<file path="config.mk">
export PLATFORM = ihp-sg13g2
export DESIGN_NAME = cursor_ctrl_flat
export DESIGN_NICKNAME = d
export VERILOG_FILES = /design/src/rtl/cursor_ctrl_if.sv /design/src/rtl/cursor_ctrl.sv /design/src/flat_wrapper.sv
export SDC_FILE = /design/constraint.sdc
export NUM_CORES = 1
export LEC_CHECK = 0
export BUFFER_PORTS_ARGS = -buffer_cell sg13g2_buf_4
export CAP_MARGIN = 10
export CORE_MARGIN = 24
export CORE_UTILIZATION = 45
export DETAILED_ROUTE_END_ITERATION = 6
export GPL_TIMING_DRIVEN = 1
export HOLD_SLACK_MARGIN = 0.03
export MAX_ROUTING_LAYER = Metal4
export PLACE_DENSITY = 0.75
export SLEW_MARGIN = 10
export SYNTH_ARGS = -nofsm -noshare
export SYNTH_HDL_FRONTEND = slang
export SYNTH_SLANG_ARGS = --single-unit
</file>
<file path="constraint.sdc">
create_clock -name clk -period 1.9 [get_ports clk]
set_input_delay 0.285 -clock clk [delete_from_list [all_inputs] [get_ports clk]]
set_output_delay 0.285 -clock clk [all_outputs]
set_load 0.03 [all_outputs]
</file>
<file path="src/rtl/cursor_ctrl_if.sv">
// Framebuffer pixel-write handshake between the cursor controller and the framebuffer port.
interface cursor_ctrl_if;
  logic        wr_req;
  logic [10:0] wr_x;
  logic [10:0] wr_y;
  logic [23:0] wr_color;
  logic        wr_ack;

  modport master (output wr_req, output wr_x, output wr_y, output wr_color, input wr_ack);
  modport slave  (input wr_req, input wr_x, input wr_y, input wr_color, output wr_ack);
endinterface

</file>
<file path="src/rtl/cursor_ctrl.sv">
// Per-frame cursor mover with hold auto-repeat and border clamping; issues one
// pixel write per frame while the pen (or eraser) is down.
module cursor_ctrl #(
  parameter int H          = 480,
  parameter int W          = 640,
  parameter int HOLD_DELAY = 15,
  parameter int REPEAT     = 3,
  parameter int STEP_FAST  = 8
) (
  input  logic        clk,
  input  logic        reset,
  input  logic        frame_start,
  input  logic        up,
  input  logic        down,
  input  logic        left,
  input  logic        right,
  input  logic        fast,
  input  logic        draw,
  input  logic        erase,
  input  logic [23:0] pen_color,
  output logic [10:0] cursorX,
  output logic [10:0] cursorY,
  output logic        busy,
  cursor_ctrl_if.master wr
);

  localparam int RMAX = (HOLD_DELAY > REPEAT) ? HOLD_DELAY : REPEAT;
  localparam int RW   = $clog2(RMAX + 1);
  localparam logic signed [11:0] XMAX = 12'(W - 2);
  localparam logic signed [11:0] YMAX = 12'(H - 2);
  localparam logic signed [11:0] PMIN = 12'sd1;

  typedef enum logic {IDLE, PLOT} state_t;

  state_t        state_q;
  logic [10:0]   cx_q, cy_q;
  logic [RW-1:0] rep_q;
  logic          repeating_q;
  logic          wr_req_q, busy_q;
  logic [10:0]   wr_x_q, wr_y_q;
  logic [23:0]   wr_color_q;

  logic               held, do_move;
  logic signed [11:0] s, dx, dy, nx, ny;
  logic [10:0]        cx_d, cy_d;

  // Signed step per axis, then clamp so the cursor never sits on the white border.
  always_comb begin
    held = up | down | left | right;
    s    = fast ? 12'(STEP_FAST) : 12'sd1;
    dx   = 12'sd0;
    dy   = 12'sd0;
    if (right && !left) dx = s;
    if (left && !right) dx = -s;
    if (down && !up)    dy = s;
    if (up && !down)    dy = -s;
    nx = $signed({1'b0, cx_q}) + dx;
    ny = $signed({1'b0, cy_q}) + dy;
    if (nx < PMIN) nx = PMIN;
    if (nx > XMAX) nx = XMAX;
    if (ny < PMIN) ny = PMIN;
    if (ny > YMAX) ny = YMAX;
    do_move = held && (rep_q == '0);
    cx_d    = do_move ? nx[10:0] : cx_q;
    cy_d    = do_move ? ny[10:0] : cy_q;
  end

  always_ff @(posedge clk or posedge reset) begin
    if (reset) begin
      state_q     <= IDLE;
      cx_q        <= 11'(W / 2);
      cy_q        <= 11'(H / 2);
      rep_q       <= '0;
      repeating_q <= 1'b0;
      wr_req_q    <= 1'b0;
      busy_q      <= 1'b0;
      wr_x_q      <= '0;
      wr_y_q      <= '0;
      wr_color_q  <= '0;
    end else begin
      case (state_q)
        IDLE: if (frame_start) begin
          if (!held) begin
            rep_q       <= '0;
            repeating_q <= 1'b0;
          end else if (rep_q == '0) begin
            rep_q       <= repeating_q ? RW'(REPEAT) : RW'(HOLD_DELAY);
            repeating_q <= 1'b1;
          end else begin
            rep_q <= rep_q - 1'b1;
          end
          cx_q <= cx_d;
          cy_q <= cy_d;
          // Write lands on the post-move position, every tick the pen is down.
          if (erase || draw) begin
            wr_x_q     <= cx_d;
            wr_y_q     <= cy_d;
            wr_color_q <= erase ? 24'h000000 : pen_color;
            wr_req_q   <= 1'b1;
            busy_q     <= 1'b1;
            state_q    <= PLOT;
          end
        end
        PLOT: if (wr.wr_ack) begin
          wr_req_q <= 1'b0;
          busy_q   <= 1'b0;
          state_q  <= IDLE;
        end
        default: state_q <= IDLE;
      endcase
    end
  end

  assign cursorX     = cx_q;
  assign cursorY     = cy_q;
  assign busy        = busy_q;
  assign wr.wr_req   = wr_req_q;
  assign wr.wr_x     = wr_x_q;
  assign wr.wr_y     = wr_y_q;
  assign wr.wr_color = wr_color_q;

endmodule

</file>
<file path="src/flat_wrapper.sv">
// flat-port wrapper written by rule: the top's interface ports become plain ports
module cursor_ctrl_flat 
#(
  parameter int H          = 480,
  parameter int W          = 640,
  parameter int HOLD_DELAY = 15,
  parameter int REPEAT     = 3,
  parameter int STEP_FAST  = 8
)
  (clk, reset, frame_start, up, down, left, right, fast, draw, erase, pen_color, cursorX, cursorY, busy, wr_wr_req, wr_wr_x, wr_wr_y, wr_wr_color, wr_wr_ack);
  cursor_ctrl_if wr_i ();
  input  logic clk;
  input  logic reset;
  input  logic frame_start;
  input  logic up;
  input  logic down;
  input  logic left;
  input  logic right;
  input  logic fast;
  input  logic draw;
  input  logic erase;
  input  logic [23:0] pen_color;
  output logic [10:0] cursorX;
  output logic [10:0] cursorY;
  output logic busy;
  output wire logic [$bits(wr_i.wr_req)-1:0] wr_wr_req;
  output wire logic [$bits(wr_i.wr_x)-1:0] wr_wr_x;
  output wire logic [$bits(wr_i.wr_y)-1:0] wr_wr_y;
  output wire logic [$bits(wr_i.wr_color)-1:0] wr_wr_color;
  input wire logic [$bits(wr_i.wr_ack)-1:0] wr_wr_ack;
  assign wr_wr_req = wr_i.wr_req;
  assign wr_wr_x = wr_i.wr_x;
  assign wr_wr_y = wr_i.wr_y;
  assign wr_wr_color = wr_i.wr_color;
  assign wr_i.wr_ack = wr_wr_ack;
  cursor_ctrl #(.H(H), .W(W), .HOLD_DELAY(HOLD_DELAY), .REPEAT(REPEAT), .STEP_FAST(STEP_FAST)) u_core (.clk(clk), .reset(reset), .frame_start(frame_start), .up(up), .down(down), .left(left), .right(right), .fast(fast), .draw(draw), .erase(erase), .pen_color(pen_color), .cursorX(cursorX), .cursorY(cursorY), .busy(busy), .wr(wr_i));
endmodule
</file>
==> results of run 1 <==
[power by group through the flow]
stage	combinational, mW	sequential (mW)	clock, mW
floorplan	1.28	3.18	0
global placement	2.46	2.92	0
detailed placement	2.51	2.93	0
CTS	2.53	2.92	1.83
global route	2.80	2.96	1.89
finish	2.58	2.92	1.81
[critical path, cell delays in order, from the launching register on]
cell and delay [ns]:
dfrbpq_1 0.19, buf_1 0.15, nand3_1 0.15, nand2_1 0.10, a22oi_1 0.10, a221oi_1 0.23, nor4_2 0.10, o21ai_1 0.25
buf_1 0.15, nand2_1 0.10, a22oi_1 0.17
[area by class of cell]
cell class	instances	area share (%)
clock inverter	5	0.243
clock buffer	17	6.68
inverter	30	1.49
multi-input combinational	446	38.7
timing repair buffer	200	20.1
sequential	75	32.8
[sequential cells by signal, indices dropped and copies added (netlist names), 4 cells and up]
| register | count |
|---|---|
| u_core.cursorY | 11 |
| u_core.wr.wr_y | 11 |
| u_core.rep_q | 4 |
| u_core.cursorX | 11 |
| u_core.wr.wr_color | 24 |
| u_core.wr.wr_x | 11 |
[cell usage after synthesis (all sizes together)]
cell     n  share of area [%]
a221oi  10                1.7
nor3    21                2.2
nand2b  40                4.3
buf     52                6.6
and3     7                1.0
and2    16                1.7
inv     30                1.9
nand2   71                6.0
or2      8               0.84
a21o    13                1.9
nand4    4               0.50
or4      1               0.17
xnor2   13                2.2
nand3b   5               0.73
nor4     7                1.1
nor2    44                3.7
nor2b    8               0.84
xor2     2               0.33
and4     3               0.50
a22oi   33                4.1
a21oi   29                3.2
o21ai   84                8.8
or3      4               0.58
mux2     5                1.0
nand3   18                1.9
dfrbpq  75                 42
[worst paths after layout]
path | start | endpoint | slack [ns] | depth (start not counted)
max in group asynchronous | reset | u_core.cursorY[9] | 1.04 | 4
min reg2reg | u_core.wr.wr_color[18] | u_core.wr.wr_color[18] | 0.29 | 2
min | wr_wr_ack | u_core.state_q | 0.16 | 2
max | u_core.cursorX[1] | u_core.wr.wr_x[2] | 0.05 | 10
min in group asynchronous | reset | u_core.wr.wr_color[14] | 0.35 | 2
max reg2reg | u_core.cursorX[1] | u_core.wr.wr_x[2] | 0.05 | 10
[repair_timing]
action | CTS | global route
setup buffers | 0 | 5
resized for setup | 0 | 13
hold buffers | 0 | 0
endpoints found under the hold margin | 0 | 0
setup endpoints to repair | 0 | 23
[metal layers]
metal	vias up	global-route usage [%]	share of wire [%]
Metal1	2474	-	-
Metal2	2329	21.5	50
Metal3	224	13.1	44
Metal4	0	0	6.0
Metal5	-	-	0
[logic make-up (layout without fill, tap and decap cells)]
family | after synthesis | after routing | share of synthesized area (%)
XOR/XNOR | 15 | 15 | 2.51
AND/OR/NAND/NOR | 257 | 257 | 26.1
multiplexers | 5 | 5 | 1.04
buffers and inverters | 82 | 252 | 8.48
flip-flops | 75 | 75 | 42.3
AO/OA/AOI/OAI | 169 | 169 | 19.6
[through the flow]
step	hold slack (ns)	util [%]	power, mW	setup TNS [ns]
4_1_cts	0.141	58.9	7.27	0
3_5_place_dp	0.279	54.8	5.44	-1.17
3_3_place_gp	0.274	54.8	5.38	-0.636
5_1_grt	0.136	59.4	7.66	-0.0761
2_1_floorplan	0.265	-	4.46	0
6_report	0.155	59.4	7.31	0
==> run summary, run 1 <==
Outcome: complete, but fails checks
Failing checks: max-fanout violations
Commonest non-fill, non-tap cell in the layout: buf_4
DR iter-0 viols: 343
DRT Wirelength: 22100 um
Clock share of power: 24.8%
Syn-to-layout area delta: 29.1%
Placed cells: 746
Post-route minimum period: 1.85 ns
Worst-path fanout max: 7
FF+latch area: 3680 um^2
WS Path Type: reg2reg
Antenna diodes: 0
Drt pass-1 iters: 5
Sequential area share after synthesis: 42.3%
Sw frac: 31.8%
Fraction of layout cells with a size suffix above 1: 20.6%
Vias in the first global route: 4864
Pre-CTS WS: -0.120 ns
FF+latch count, synth: 75
Final Non-Filler Cells: 773
Hold Path Class: in2reg
WP data required: 2.03 ns
CTS sink count: 75
Metal4 Wirelength: 1320 um
Initial Util: 46.0%
Max-fanout violation count: 1
Pwr Density: 651 nW/um^2
Port-buffer cells: 104
Syn Nets: 638
Worst vdd ir: 35.4 mV
Max_cap viols: 0
Worst Path Arrival: 1.98 ns
Total die area: 35000 um^2
Max Slew Vio Count: 0
Internal power: 4.98 mW
Vias: 5027
RePlAce Congestion: 0.677
Final hold viol count: 0
Synth unique cells: 36
Max Fclk: 540 MHz
H-tree levels: 4
Slew margin rel.: 87.1%
Multi-input logic area: 4340 um^2
CTS buffer count: 17
Crit end category: flip-flop
Antenna Nets Post-Route: 0
Worst Max-Slew Pin Slew: 0.322 ns
Metal3 WL post-DR: 9800 um
TAP cells: 0
Post-DR vias/cell: 6.50
Clock tree root driver cell: buf_8
Yosys warning count: 1
Reg clk slew, reported paths: 0.03 ns
Clock buffer depth: 2
Cell Area, Placed: 10300 um^2
Clk_skew: 0.0140 ns
Avg Inst Size Synth: 14.4 um^2
Die Y: 187 um
Comb power frac: 35.2%
CTS tree: done
Initial antenna violation count: 0
Crit start category: flip-flop
P_leak: 565 nW
Wire length per cell: 28.6 um
Commonest non-fill, non-tap cells in the layout: buf_4, o21ai_1, buf_1
Design area: 11200 um^2
Filler cell count: 1013
Area of the mapped netlist: 8690 um^2
Io pins: 105
Final setup viols: 0
Remaining DRCs: 0
Dpl hpwl: 17300 um
Worst Setup Slack, final: 0.0495 ns
RSZ-0062 raised after global routing: true
Largest net degree at the start of global routing: 17
Sequential Power Share: 40.0%
First-pass GRT wire length: 33400 um
Layout Nets: 805
Wl on Metal2: 11000 um
Clock Latency Late Sink: 0.30 ns
Cells after Synth: 603
Std-Cell Rows: 36
Final Cycle Share: 97.4%
Total GRT Usage: 11.7%
P_sw: 2.32 mW
Die Wd: 187 um
Core Area: 18900 um^2
Gr ovfl total: 0
(Power assumes the default switching activity.)
==> inputs of run 2 (changes only) <==
--- a/config.mk
+++ b/config.mk
@@ -13,7 +13,7 @@
 export GPL_TIMING_DRIVEN = 1
 export HOLD_SLACK_MARGIN = 0.03
 export MAX_ROUTING_LAYER = Metal4
-export PLACE_DENSITY = 0.75
+export PLACE_DENSITY = 0.69
 export SLEW_MARGIN = 10
 export SYNTH_ARGS = -nofsm -noshare
 export SYNTH_HDL_FRONTEND = slang
==> constraint.sdc (replaced) <==
create_clock -name clk -period 2.3 [get_ports clk]
set_input_delay 0.345 -clock clk [delete_from_list [all_inputs] [get_ports clk]]
set_output_delay 0.345 -clock clk [all_outputs]
set_load 0.03 [all_outputs]
==> run 2 against run 1 <==
Against the previous run:
- the flow still finishes with violations (max-fanout violations)
- worst hold slack improved by 0.063 ns
- critical path depth fell by 1
- wire length fell by 4.4%
- core utilization fell by 1.8 points
- clock-buffer cell count did not move
- combinational power fell by 24%
- cell area fell by 3.1%
- register-to-register slack improved by 0.21 ns
- setup slack improved by 0.21 ns
- largest cell class unchanged
- largest power group unchanged
==> run summary, run 2 (synthesis results as in run 1) <==
Reg-to-Reg Start: u_core.cursorX[5]
Vias in the first global route: 4734
CTS sink count: 75
Initial Util: 46.0%
Commonest non-fill, non-tap cells in the layout: buf_4, o21ai_1, dfrbpq_1
DR iter-0 viols: 246
CTS Hold Bufs: 0
Vias: 4836
Fraction of layout cells with a size suffix above 1: 18.2%
Reg clk slew, reported paths: 0.03 ns
Slew margin rel.: 87.8%
Initial antenna violation count: 0
Commonest non-fill, non-tap cell in the layout: buf_4
Post-CTS Setup Bufs: 0
First-pass GRT wire length: 32400 um
WP data required: 2.46 ns
Max_cap viols: 0
Pwr Density: 543 nW/um^2
GRT busiest layer: Metal2
Worst-path fanout max: 8
Cells on worst reg2reg path: 9
P_leak: 573 nW
Max Slew Vio Count: 0
Dpl hpwl: 17200 um
TAP cells: 0
Remaining DRCs: 0
RSZ-0062 raised after global routing: false
Core Area: 18900 um^2
Total die area: 35000 um^2
Std-Cell Rows: 36
Post-route minimum period: 2.04 ns
Total GRT Usage: 11.3%
GR Util Metal4: 0.130%
H-tree levels: 4
Worst Hold Launch: wr_wr_ack
Max Fclk: 491 MHz
CTS buffer count: 17
Worst Max-Slew Pin Slew: 0.306 ns
Metal3 Track Usage GR: 12.0%
Antenna Nets Post-Route: 0
DRT Wirelength: 21100 um
Clock buffer depth: 2
R2R Path End: u_core.cursorX[4]
Final hold viol count: 0
TNS Setup: 0 ns
Antenna diodes: 0
Gr ovfl total: 0
Worst Path Arrival: 2.19 ns
Outcome: complete, but fails checks
Hold Path Class: in2reg
Final Cycle Share: 88.5%
Clock tree root driver cell: buf_8
Drt pass-1 iters: 5
Clk_skew: 0.0130 ns
Largest net degree at the start of global routing: 17
Hold path cells: 2
Syn-to-layout area delta: 25.1%
WHS Endpoint: u_core.state_q
Crit start category: flip-flop
Clock Latency Late Sink: 0.30 ns
Flop2flop setup slack: 0.26 ns
Crit end category: flip-flop
Number of flip-flops in the largest register: 24
Design area: 10900 um^2
Metal2 Use GR: 21.5%
Failing checks: max-fanout violations
Max-fanout violation count: 1
Die Wd: 187 um
Post-DR vias/cell: 6.54
Port-buffer cells: 104
Post-CTS Resized: 0
Worst vdd ir: 16.9 mV
Final setup viols: 0
Wire length per cell: 28.5 um
Layout Nets: 772
Io pins: 105
RePlAce Congestion: 0.666
Cell Area, Placed: 10100 um^2
CTS tree: done
Die Y: 187 um
CP startpoint: u_core.cursorX[5]
WS Path Type: reg2reg
## run 2: cell count changes in the layout (fill, tap and decap cells not counted), moves of 2 or more
cell and change:
dfrbpq_2 -2, dfrbpq_1 +2, nor3_1 +2, nor4_1 +3, buf_2 -11, buf_1 -20
nor4_2 -3, nor3_2 -2
## run 2: how the worst max path moves through the flow
stage / to / slack (ns) / cells after the start
4_1_cts: u_core.cursorX[4] / 0.31 / 9
3_5_place_dp: u_core.cursorX[4] / 0.14 / 11
3_3_place_gp: u_core.cursorX[4] / 0.22 / 11
6_report: u_core.cursorX[4] / 0.26 / 9
5_1_grt: u_core.cursorX[4] / 0.1 / 10
2_1_floorplan: u_core.cursorX[0] / 0.44 / 1
## run 2: per-layer routing
metal | routed length, um | share of wire [%]
Metal2 | 11000 | 52
Metal5 | 0 | 0
Metal4 | 955 | 4.5
Metal3 | 9130 | 43
## run 2: where the power goes
part	switching (mW)	total, mW	internal (mW)
clock	0.432	1.48	1.05
sequential	0.229	2.45	2.23
combinational	1.19	1.97	0.778
## run 2: layout make-up
type	count	area (um^2)
clock inverters	5	27.2
repair buffers	167	1980
multi-input cells	446	4280
clock buffers	17	749
flip-flops and latches	75	3670
fillers	1046	8000
inverters	30	167
## run 2: through the flow
step / util [%] / total power, mW / hold WS, ns / worst slack, ns / instances
2_1_floorplan: - / 3.69 / 0.265 / 0.443 / 603
3_3_place_gp: 53.5 / 4.39 / 0.274 / 0.216 / 718
3_5_place_dp: 53.5 / 4.43 / 0.279 / 0.145 / 718
4_1_cts: 57.6 / 5.93 / 0.203 / 0.314 / 740
5_1_grt: 57.6 / 6.19 / 0.197 / 0.0980 / 740
6_report: 57.6 / 5.90 / 0.219 / 0.264 / 740
## run 2: critical path, stage by stage, from the launching register on
cell and delay, ns:
dfrbpq_1 0.25, nand2b_2 0.18, nor4_1 0.27, nand4_1 0.21
a221oi_1 0.21, o21ai_1 0.12, a221oi_1 0.21, and2_1 0.26
a21o_1 0.15, a22oi_1 0.05
==> inputs of run 3 (changes only) <==
==> constraint.sdc (replaced) <==
create_clock -name clk -period 2.3 [get_ports clk]
set_input_delay 0.23 -clock clk [delete_from_list [all_inputs] [get_ports clk]]
set_output_delay 0.23 -clock clk [all_outputs]
set_load 0.03 [all_outputs]
==> run 3 against run 2 <==
Against the previous run:
- the run still ends with max-fanout violations unresolved
- via count down 1.4%
- flip-flop and latch count unchanged
- global-route usage fell by 0.17 points
- critical path type unchanged
- highest routed layer unchanged
==> run summary, run 3 (synthesis results as in run 1) <==
Antenna Nets Post-Route: 0
Crit end category: flip-flop
Pwr Density: 542 nW/um^2
CTS tree: done
CP endpoint: u_core.cursorX[4]
Drt pass-1 iters: 5
Number of flip-flops in the largest register: 24
Vias: 4767
Final hold viol count: 0
Post-DR vias/cell: 6.48
Cell Area, Placed: 10100 um^2
H-tree levels: 4
Max_cap viols: 0
Filler cell count: 1034
Die Y: 187 um
Metal4 Wirelength: 1130 um
Clock share of power: 25.2%
Worst vdd ir: 6.56 mV
RSZ-0062 raised after global routing: false
Final Cycle Share: 90.3%
TNS Setup: 0 ns
Commonest non-fill, non-tap cells in the layout: buf_4, o21ai_1, dfrbpq_1
Antenna diodes: 0
Fraction of layout cells with a size suffix above 1: 18.1%
Io pins: 105
Total die area: 35000 um^2
Hold Path Class: in2reg
Flop2flop setup slack: 0.22 ns
Max Slew Vio Count: 0
Gr ovfl total: 0
Syn-to-layout area delta: 24.7%
First-pass GRT wire length: 31600 um
Remaining DRCs: 0
Std-Cell Rows: 36
Largest net degree at the start of global routing: 17
P_leak: 578 nW
Dpl hpwl: 16700 um
Die Wd: 187 um
Sequential Power Share: 41.6%
CP startpoint: u_core.cursorX[2]
Vias in the first global route: 4747
Core Area: 18900 um^2
Total GRT Usage: 11.1%
CP cell instances: buf_1 -> and3_1 -> o21ai_1 -> nor4_2 -> nand3b_1 -> nand2_2 -> a221oi_1 -> and2_1 -> a21o_1 -> a22oi_1
Crit start category: flip-flop
Worst Max-Slew Pin Slew: 0.373 ns
Metal3 WL post-DR: 9150 um
Reg clk slew, reported paths: 0.03 ns
Internal power: 4.04 mW
Max-fanout violation count: 1
WP data required: 2.46 ns
Post-route minimum period: 2.08 ns
Clock tree root driver cell: buf_8
Initial antenna violation count: 0
Post-CTS Setup Bufs: 0
WS Path Type: reg2reg
Commonest non-fill, non-tap cell in the layout: buf_4
RePlAce Congestion: 0.678
Worst Path Arrival: 2.24 ns
Design area: 10800 um^2
Post-CTS Resized: 0
Slew margin rel.: 85.1%
Crit path buf inv count: 1
Crit-path slowest cell: nor4_2
Failing checks: max-fanout violations
Comb power frac: 33.2%
CTS buffer count: 17
P_sw: 1.83 mW
Sw frac: 31.2%
Layout Nets: 768
CTS sink count: 75
Clk_skew: 0.00415 ns
Max incr delay on CP: 0.29 ns
Top delay family on crit path: simple AND/OR/NAND/NOR gates
Final setup viols: 0
Clock Latency Late Sink: 0.29 ns
R2R Path End: u_core.cursorX[4]
Crit path depth: 10
Worst-path fanout max: 8
DR iter-0 viols: 309
Port-buffer cells: 104
Wire length per cell: 28.1 um
Final Util: 57.4%
Outcome: complete, but fails checks
Initial Util: 46.0%
Cells on worst reg2reg path: 10
TAP cells: 0
Max Fclk: 481 MHz
Wl on Metal2: 10400 um
Reg-to-Reg Start: u_core.cursorX[2]
DRT Wirelength: 20700 um
CTS Hold Bufs: 0
Clock buffer depth: 2
-- run 3: final cells by class --
class | count | area, um^2 | share of cell area [%]
Clock buffer | 17 | 749 | 6.91
Timing Repair Buffer | 163 | 1940 | 17.9
Multi-Input combinational cell | 446 | 4280 | 39.5
Inverter | 30 | 167 | 1.54
Sequential cell | 75 | 3670 | 33.9
Clock inverter | 5 | 27.2 | 0.251
-- run 3: how the worst min path moves through the flow --
stage                                     start                     to  slack, ns  cells after the start
after floorplan                 u_core.rep_q[1]        u_core.rep_q[1]       0.27                      2
after global placement    u_core.wr.wr_color[9]  u_core.wr.wr_color[9]       0.27                      2
after detailed placement  u_core.wr.wr_color[4]  u_core.wr.wr_color[4]       0.28                      2
after CTS                             wr_wr_ack         u_core.state_q       0.08                      2
after global routing                  wr_wr_ack         u_core.state_q       0.07                      2
final                                 wr_wr_ack         u_core.state_q        0.1                      2
-- run 3: power groups by stage --
| stage | combinational (mW) | clock [mW] | sequential (mW) |
|---|---|---|---|
| after floorplan | 1.06 | 0 | 2.63 |
| after global placement | 1.93 | 0 | 2.45 |
| after detailed placement | 1.95 | 0 | 2.46 |
| after CTS | 1.96 | 1.50 | 2.44 |
| after global routing | 2.14 | 1.56 | 2.48 |
| final | 1.95 | 1.48 | 2.44 |
-- run 3: worst register-to-register path: stages (launching register included) --
cell	delay (ns)
dfrbpq_1	0.25
buf_1	0.14
and3_1	0.17
o21ai_1	0.10
nor4_2	0.29
nand3b_1	0.17
nand2_2	0.10
a221oi_1	0.28
and2_1	0.25
a21o_1	0.15
a22oi_1	0.06
-- run 3: stage by stage --
| step | power (mW) | setup WS [ns] | hold WS (ns) | std cells |
|---|---|---|---|---|
| global route | 6.17 | 0.0719 | 0.0708 | 736 |
| finish | 5.88 | 0.222 | 0.0959 | 736 |
| CTS | 5.91 | 0.276 | 0.0817 | 736 |
| global placement | 4.38 | 0.293 | 0.274 | 714 |
| floorplan | 3.69 | 0.558 | 0.265 | 603 |
| detailed placement | 4.41 | 0.196 | 0.278 | 714 |
-- run 3: layer usage --
layer   vias up  part of all wire (%)  global-route usage [%]
Metal4        0                   5.4                   0.313
Metal5        -                     0                       -
Metal3      205                    44                    12.3
Metal1     2403                     -                       -
Metal2     2159                    50                    20.3
